File: src/rtl/src_wave_sequencer.sv
`default_nettype none
// ============================================================================
// Module  : src_wave_sequencer
// Brief   : Delay/rise/high/fall/low phase sequencer for pulse and rect
//           sources, with a shadow configuration applied at period wrap.
// Rev     : 1.0  initial release
// ============================================================================
module src_wave_sequencer #(
  parameter int CNT_W = 16,
  parameter int LVL_W = 12
) (
  input  logic             clk,
  input  logic             rst_n,
  input  logic             start,
  input  logic             stop,
  input  logic             cfg_load,
  input  logic             cfg_rect,
  input  logic [CNT_W-1:0] cfg_td,
  input  logic [CNT_W-1:0] cfg_tr,
  input  logic [CNT_W-1:0] cfg_th,
  input  logic [CNT_W-1:0] cfg_tf,
  input  logic [CNT_W-1:0] cfg_tl,
  input  logic [LVL_W-1:0] cfg_level,
  output logic [LVL_W-1:0] level_out,
  output logic [2:0]       phase,
  output logic             busy,
  output logic             period_tick,
  output logic             done,
  output logic             err
);

  typedef enum logic [2:0] {
    S_IDLE  = 3'd0,
    S_DELAY = 3'd1,
    S_RISE  = 3'd2,
    S_HIGH  = 3'd3,
    S_FALL  = 3'd4,
    S_LOW   = 3'd5
  } state_t;

  localparam int               SUM_W     = CNT_W + 2;
  localparam logic [CNT_W-1:0] C_CNT_ONE = CNT_W'(1);

  state_t           r_state;
  state_t           w_nxt_state;
  state_t           w_seq;
  logic [CNT_W-1:0] r_cnt;
  logic [CNT_W-1:0] w_nxt_cnt;
  logic [LVL_W-1:0] r_level_out;
  logic [LVL_W-1:0] w_nxt_level;
  logic             r_tick;
  logic             r_done;
  logic             r_err;
  logic             w_tick;
  logic             w_done;
  logic             w_err;
  logic             w_accept;
  logic             w_wrap;
  logic             w_take_pnd;
  logic             w_enter;

  logic             r_act_rect;
  logic [CNT_W-1:0] r_act_tr;
  logic [CNT_W-1:0] r_act_th;
  logic [CNT_W-1:0] r_act_tf;
  logic [CNT_W-1:0] r_act_tl;
  logic [LVL_W-1:0] r_act_level;

  logic             r_pnd_vld;
  logic             r_pnd_rect;
  logic [CNT_W-1:0] r_pnd_tr;
  logic [CNT_W-1:0] r_pnd_th;
  logic [CNT_W-1:0] r_pnd_tf;
  logic [CNT_W-1:0] r_pnd_tl;
  logic [LVL_W-1:0] r_pnd_level;

  logic [CNT_W-1:0] w_src_td;
  logic [CNT_W-1:0] w_src_tr;
  logic [CNT_W-1:0] w_src_th;
  logic [CNT_W-1:0] w_src_tf;
  logic [CNT_W-1:0] w_src_tl;
  logic [LVL_W-1:0] w_src_level;
  logic [SUM_W-1:0] w_cfg_sum;
  logic [SUM_W-1:0] w_pnd_sum;

  function automatic logic [SUM_W-1:0] f_sum(
    input logic [CNT_W-1:0] a,
    input logic [CNT_W-1:0] b,
    input logic [CNT_W-1:0] c,
    input logic [CNT_W-1:0] d
  );
    return SUM_W'(a) + SUM_W'(b) + SUM_W'(c) + SUM_W'(d);
  endfunction

  // First phase at or after 'from' (within RISE..LOW) whose duration is non-zero.
  function automatic state_t f_first_nz(
    input logic [2:0]       from,
    input logic [CNT_W-1:0] tr,
    input logic [CNT_W-1:0] th,
    input logic [CNT_W-1:0] tf,
    input logic [CNT_W-1:0] tl,
    input logic             incl_low
  );
    state_t res;
    res = S_IDLE;
    if (incl_low && (from <= 3'd5) && (tl != '0)) res = S_LOW;
    if ((from <= 3'd4) && (tf != '0)) res = S_FALL;
    if ((from <= 3'd3) && (th != '0)) res = S_HIGH;
    if ((from <= 3'd2) && (tr != '0)) res = S_RISE;
    return res;
  endfunction

  function automatic logic [CNT_W-1:0] f_dur(
    input state_t           s,
    input logic [CNT_W-1:0] td,
    input logic [CNT_W-1:0] tr,
    input logic [CNT_W-1:0] th,
    input logic [CNT_W-1:0] tf,
    input logic [CNT_W-1:0] tl
  );
    logic [CNT_W-1:0] res;
    case (s)
      S_DELAY: res = td;
      S_RISE:  res = tr;
      S_HIGH:  res = th;
      S_FALL:  res = tf;
      S_LOW:   res = tl;
      default: res = '0;
    endcase
    return res;
  endfunction

  function automatic logic [LVL_W-1:0] f_level(
    input state_t           s,
    input logic [LVL_W-1:0] lvl
  );
    logic [LVL_W-1:0] res;
    case (s)
      S_HIGH:         res = lvl;
      S_RISE, S_FALL: res = lvl >> 1;
      default:        res = '0;
    endcase
    return res;
  endfunction

  assign w_cfg_sum = f_sum(cfg_tr, cfg_th, cfg_tf, cfg_tl);
  assign w_pnd_sum = f_sum(r_pnd_tr, r_pnd_th, r_pnd_tf, r_pnd_tl);

  always_comb begin
    w_nxt_state = r_state;
    w_nxt_cnt   = r_cnt;
    w_seq       = S_IDLE;
    w_tick      = 1'b0;
    w_done      = 1'b0;
    w_err       = 1'b0;
    w_accept    = 1'b0;
    w_wrap      = 1'b0;
    w_take_pnd  = 1'b0;
    w_enter     = 1'b0;
    w_src_td    = '0;
    w_src_tr    = r_act_tr;
    w_src_th    = r_act_th;
    w_src_tf    = r_act_tf;
    w_src_tl    = r_act_tl;
    w_src_level = r_act_level;

    if (r_state == S_IDLE) begin
      if (start) begin
        if (w_cfg_sum == '0) begin
          w_err = 1'b1;
        end else begin
          w_accept    = 1'b1;
          w_enter     = 1'b1;
          w_src_td    = cfg_td;
          w_src_tr    = cfg_tr;
          w_src_th    = cfg_th;
          w_src_tf    = cfg_tf;
          w_src_tl    = cfg_tl;
          w_src_level = cfg_level;
          w_nxt_state = (cfg_td != '0) ? S_DELAY
                                       : f_first_nz(3'd2, cfg_tr, cfg_th, cfg_tf, cfg_tl, 1'b1);
          w_tick      = (w_nxt_state != S_DELAY);
        end
      end
    end else if (stop) begin
      w_nxt_state = S_IDLE;
      w_done      = 1'b1;
    end else if (r_cnt != '0) begin
      w_nxt_cnt = r_cnt - C_CNT_ONE;
    end else begin
      // Single-shot runs exclude LOW from the search, so they fall through to IDLE after FALL.
      w_seq = f_first_nz(3'(r_state) + 3'd1, r_act_tr, r_act_th, r_act_tf, r_act_tl, r_act_rect);
      if ((w_seq == S_IDLE) && r_act_rect) begin
        w_wrap     = 1'b1;
        w_take_pnd = r_pnd_vld && (w_pnd_sum != '0);
        if (w_take_pnd) begin
          w_src_tr    = r_pnd_tr;
          w_src_th    = r_pnd_th;
          w_src_tf    = r_pnd_tf;
          w_src_tl    = r_pnd_tl;
          w_src_level = r_pnd_level;
        end
        w_nxt_state = f_first_nz(3'd2, w_src_tr, w_src_th, w_src_tf, w_src_tl, 1'b1);
        w_tick      = 1'b1;
        w_enter     = 1'b1;
      end else begin
        w_nxt_state = w_seq;
        w_done      = (w_seq == S_IDLE);
        w_tick      = (r_state == S_DELAY) && (w_seq != S_IDLE);
        w_enter     = (w_seq != S_IDLE);
      end
    end

    if (w_enter) begin
      w_nxt_cnt = f_dur(w_nxt_state, w_src_td, w_src_tr, w_src_th, w_src_tf, w_src_tl) - C_CNT_ONE;
    end else if (w_nxt_state == S_IDLE) begin
      w_nxt_cnt = '0;
    end

    w_nxt_level = f_level(w_nxt_state, w_src_level);
  end

  always_ff @(posedge clk or negedge rst_n) begin
    if (!rst_n) begin
      r_state     <= S_IDLE;
      r_cnt       <= '0;
      r_level_out <= '0;
      r_tick      <= 1'b0;
      r_done      <= 1'b0;
      r_err       <= 1'b0;
      r_act_rect  <= 1'b0;
      r_act_tr    <= '0;
      r_act_th    <= '0;
      r_act_tf    <= '0;
      r_act_tl    <= '0;
      r_act_level <= '0;
      r_pnd_vld   <= 1'b0;
      r_pnd_rect  <= 1'b0;
      r_pnd_tr    <= '0;
      r_pnd_th    <= '0;
      r_pnd_tf    <= '0;
      r_pnd_tl    <= '0;
      r_pnd_level <= '0;
    end else begin
      r_state     <= w_nxt_state;
      r_cnt       <= w_nxt_cnt;
      r_level_out <= w_nxt_level;
      r_tick      <= w_tick;
      r_done      <= w_done;
      r_err       <= w_err;

      if (w_accept) begin
        r_act_rect  <= cfg_rect;
        r_act_tr    <= cfg_tr;
        r_act_th    <= cfg_th;
        r_act_tf    <= cfg_tf;
        r_act_tl    <= cfg_tl;
        r_act_level <= cfg_level;
      end else if (w_take_pnd) begin
        r_act_rect  <= r_pnd_rect;
        r_act_tr    <= r_pnd_tr;
        r_act_th    <= r_pnd_th;
        r_act_tf    <= r_pnd_tf;
        r_act_tl    <= r_pnd_tl;
        r_act_level <= r_pnd_level;
      end

      // A load sampled on the wrap edge survives the clear and waits for the next wrap.
      if (w_nxt_state == S_IDLE) begin
        r_pnd_vld <= 1'b0;
      end else if (cfg_load && (r_state != S_IDLE)) begin
        r_pnd_vld   <= 1'b1;
        r_pnd_rect  <= cfg_rect;
        r_pnd_tr    <= cfg_tr;
        r_pnd_th    <= cfg_th;
        r_pnd_tf    <= cfg_tf;
        r_pnd_tl    <= cfg_tl;
        r_pnd_level <= cfg_level;
      end else if (w_wrap) begin
        r_pnd_vld <= 1'b0;
      end
    end
  end

  assign level_out   = r_level_out;
  assign phase       = r_state;
  assign busy        = (r_state != S_IDLE);
  assign period_tick = r_tick;
  assign done        = r_done;
  assign err         = r_err;

endmodule
`default_nettype wire

File: config.mk
export PLATFORM = asap7
export DESIGN_NAME = src_wave_sequencer
export DESIGN_NICKNAME = d
export VERILOG_FILES = /design/src/rtl/src_wave_sequencer.sv
export SDC_FILE = /design/constraint.sdc
export NUM_CORES = 1
export LEC_CHECK = 0
export ABC_AREA = 1
export BUFFER_PORTS_ARGS = -buffer_cell BUFx4_ASAP7_75t_R
export CORE_ASPECT_RATIO = 2
export CORE_UTILIZATION = 50
export CORNER = WC
export CTS_BUF_LIST = BUFx2_ASAP7_75t_R BUFx4_ASAP7_75t_R BUFx8_ASAP7_75t_R
export CTS_CLUSTER_DIAMETER = 8
export DETAILED_ROUTE_END_ITERATION = 8
export PLACE_DENSITY = 0.7
export SYNTH_ARGS = -nofsm -noshare
export SYNTH_HDL_FRONTEND = slang
export SYNTH_SLANG_ARGS = --single-unit
File: constraint.sdc
# times in ps, capacitances in fF
create_clock -name clk -period 3890 [get_ports clk]
set_input_delay 778 -clock clk [delete_from_list [all_inputs] [get_ports clk]]
set_output_delay 778 -clock clk [all_outputs]
set_load 2 [all_outputs]
==> reports/results.tsv <==
stage	metric	value	unit
critical_path	cp_max_fo	77	
cts	hold_buffers	0	
layout	design_area	269.9	µm²
route	post_drt_via_cell_ratio	7.378	
cts	cts_resized	0	
route	drt-pass1-iter-count	4	
placed_design	hpwl	5673	µm
sta	finalSetupViolCount	0	
sta	setup_tns	0	ps
grt	grt_util_m2	25.15	%
sta	drv_slew	0	
yosys	yosysWarnings	1	
route	drtAntennaViolNets	0	
grt	grt_use_total	14.00	%
critical_path	cp.required	3977	ps
route	drc	0	
yosys	ys_seq_elements	189	
yosys	ys_seq_area_share	29.62	%
cts	htreeDepth	4	
critical_path	critPathMaxStageDelay	128	ps
critical_path	critPathKind	input pin to flip-flop	
placed_design	pre_cts_slack	1292	ps
die	rows	114	
layout	nNetsFinal	2327	
sta	finalHoldViolations	0	
yosys	synth_top_area_share	29.62	%
cts	cts_root_buf	BUFx8	
die	start_util	50.70	%
layout	antennaDiodeCount	0	
grt	grt_max_degree	83	
sta	timing.fmax	0.3906	GHz
grt	grt_pass1_wl	9782	µm
grt	grt_pass1_vias	16680	
sta	rsz0062_at_grt	false	
worst_hold_path	min_path_cells	1	
placed_design	port-buffer-count	116	
grt	top_usage_layer	M3	
sta	skew	11.22	ps
grt	m3_usage	32.46	%
placed_design	gp_congestion	0.6658	
die	die_w	17.55	µm
yosys	synth_comb_area_leader	simple AND/OR/NAND/NOR gates	
die	die_h	33.10	µm
critical_path	crit_path_top_delay_cell	BUFx5	
yosys	yosys.area_share.simple	33.35	%
critical_path	timing.rr.start	r_pnd_tf[1]	
placed_design	place.detailed.instances	2372	
critical_path	r2r.worst_path.cells	33	
sta	max_slew_margin	9.802	%
sta	period_share	65.81	%
sta	tightest_slew	288.6	ps
outcome	status	finished clean	
power	power.leakage	2375	nW
cts	cts-buffers-inserted	17	
cts	clk-insertion-delay-late	102	ps
yosys	synth_cell_type_count	43	
power	ir_worst_vdd	1.276	mV
yosys	synth_fa_ha_area_share	5.678	%
yosys	synth_compound_area_share	16.97	%
placed_design	place_area	262.3	µm²
run	maxCapViolCount	0	
worst_hold_path	worstHoldStart	r_act_th[14]	
die	ios	117	
yosys	synth_largest_area_cell	DFFASRHQNx1	
sta	fin_crit	2560	ps
yosys	synth_area_leaders	DFFASRHQNx1, NOR2x1, INVx1	
power	p_per_area	1776	nW/µm²
sta	fin_hold_ws	94.88	ps
critical_path	r2r-end	r_pnd_tl[0]	
die	die_area	581.0	µm²
critical_path	start_kind	input pin	
route	totalWireLength	6755	µm
yosys	synthFlopType	DFFASRHQNx1	
layout	drive_above_1_share	15.72	%
grt	grt.overflow.total	0	
layout	instances_no_fill	2404	
die	core	477.0	µm²
yosys	syn_inst	1916	
cts	cts.clk_slew.worst_paths	34	ps
cts	cts_setup_buffers	0	
yosys	synth_area_per_cell	0.1262	µm²
route	num_vias	17740	
yosys	synth.cell_area	241.9	µm²
critical_path	arrival	2647	ps
yosys	async_flop_share	100.0	%
worst_hold_path	min_path_type	flip-flop to flip-flop	
critical_path	r2r_slack	1787	ps
sta	worst_slack	1330	ps
cts	cts_tree	built	
cts	cts_sinks	189	
route	drtIter0Drc	382	
yosys	synth_xor_area_share	4.129	%
critical_path	critPathCaptureType	flip-flop	
route	post_drt_wl_per_cell	2.810	µm
cts	clk_path_buf_depth	2	
worst_hold_path	whs_endpoint	r_act_th[14]	
layout	areaGrowthSynthToFinish	11.60	%
grt	use_m4	2.729	%
==> stage by stage <==
stage	utilization (%)	power, W
global route	56.58	0.0004964
finish	56.58	0.0004793
floorplan	-	0.0003956
detailed placement	54.98	0.0004399
global placement	54.98	0.0004339
CTS	56.58	0.0004783
==> Yosys cell counts (all sizes together), types with 16 or more instances <==
master and count:
OAI21 68, AND5 18, AOI21 60, NAND3 77, NOR3 64, AO221 18, NAND2 179, FA 66
AOI22 25, XOR2 41, AO32 16, NOR2 303, AOI221 23, AND2 53, XNOR2 21, AND4 17
AO21 123, AND3 25, BUF 93, DFFASRHQN 189, INV 383
==> state kept, by name, summed over array words and instances, names as in the netlist, 3 cells and up <==
register     cells
level_out       12
r_pnd_tl        16
phase            3
r_act_level     12
r_pnd_tr        16
r_act_tr        16
r_act_tl        16
r_cnt           16
r_act_th        16
r_pnd_tf        16
r_pnd_th        16
r_pnd_level     12
r_act_tf        16
==> layout make-up <==
class / instances / area (µm²)
Inverter: 383 / 16.90
Fill cell: 2542 / 207.1
Clock buffer: 17 / 2.974
Sequential cell: 189 / 71.65
Tap cell: 228 / 6.648
Clock inverter: 15 / 4.695
Tie cell: 189 / 8.267
Timing Repair Buffer: 133 / 13.37
Multi-Input combinational cell: 1250 / 145.4
==> kinds of logic (layout without fill, tap and decap cells) <==
kind of cell	Yosys count	after routing
adders and majority gates	68	68
buffers and inverters	476	548
and+or+nand+nor	766	766
xor gates and xnor gates	62	62
DFF	189	189
AOI/OAI and AO/OA	354	354
other	1	189
==> how the worst max path moves through the flow <==
stage	slack [ps]	cells past startpoint	from	end
finish	1330	33	cfg_th[1]	r_pnd_tl[0]
global route	1285	33	cfg_th[1]	r_pnd_tl[0]
CTS	1388	33	cfg_th[1]	r_pnd_tl[0]
detailed placement	1292	33	cfg_th[1]	r_pnd_tl[10]
global placement	1328	32	cfg_th[1]	r_pnd_tl[8]
floorplan	1789	33	cfg_th[1]	r_cnt[10]
==> placed cells by master, fill, tap and decap left out, types with 18 or more instances in the layout <==
| cell | count |
|---|---|
| NAND3x1 | 74 |
| AOI22x1 | 25 |
| TIEHIx1 | 189 |
| XNOR2x2 | 19 |
| AND5x1 | 18 |
| FAx1 | 66 |
| XOR2x2 | 40 |
| AO221x1 | 18 |
| OAI21x1 | 68 |
| AOI21x1 | 60 |
| AND2x2 | 53 |
| NOR3x1 | 60 |
| INVx1 | 376 |
| DFFASRHQNx1 | 189 |
| NAND2x1 | 167 |
| BUFx4 | 115 |
| BUFx8 | 18 |
| AOI221x1 | 23 |
| NOR2x1 | 290 |
| AND3x1 | 23 |
| AO21x1 | 123 |
==> layer usage <==
metal / routed length, µm / vias to the layer above
M7: 0 / -
M3: 3806 / 1267
M1: - / 6238
M5: 515 / 0
M6: 0 / 0
M2: 1815 / 10060
M4: 618 / 175
==> power by group <==
group	switching, W	leakage, nW	internal (W)
Sequential	0.0000159	428	0.0000615
Combinational	0.000214	1840	0.000147
Clock	0.0000230	109	0.0000157
Total	0.000253	2380	0.000224
==> critical path: cells and delay by family <==
kind / cells / cell delay, ps
buf+inv: 9 / 613
simple gates: 10 / 546
fa+ha+maj: 5 / 311
compound gates: 8 / 242
xor+xnor: 1 / 49
Power figures use the tool's default switching activity.
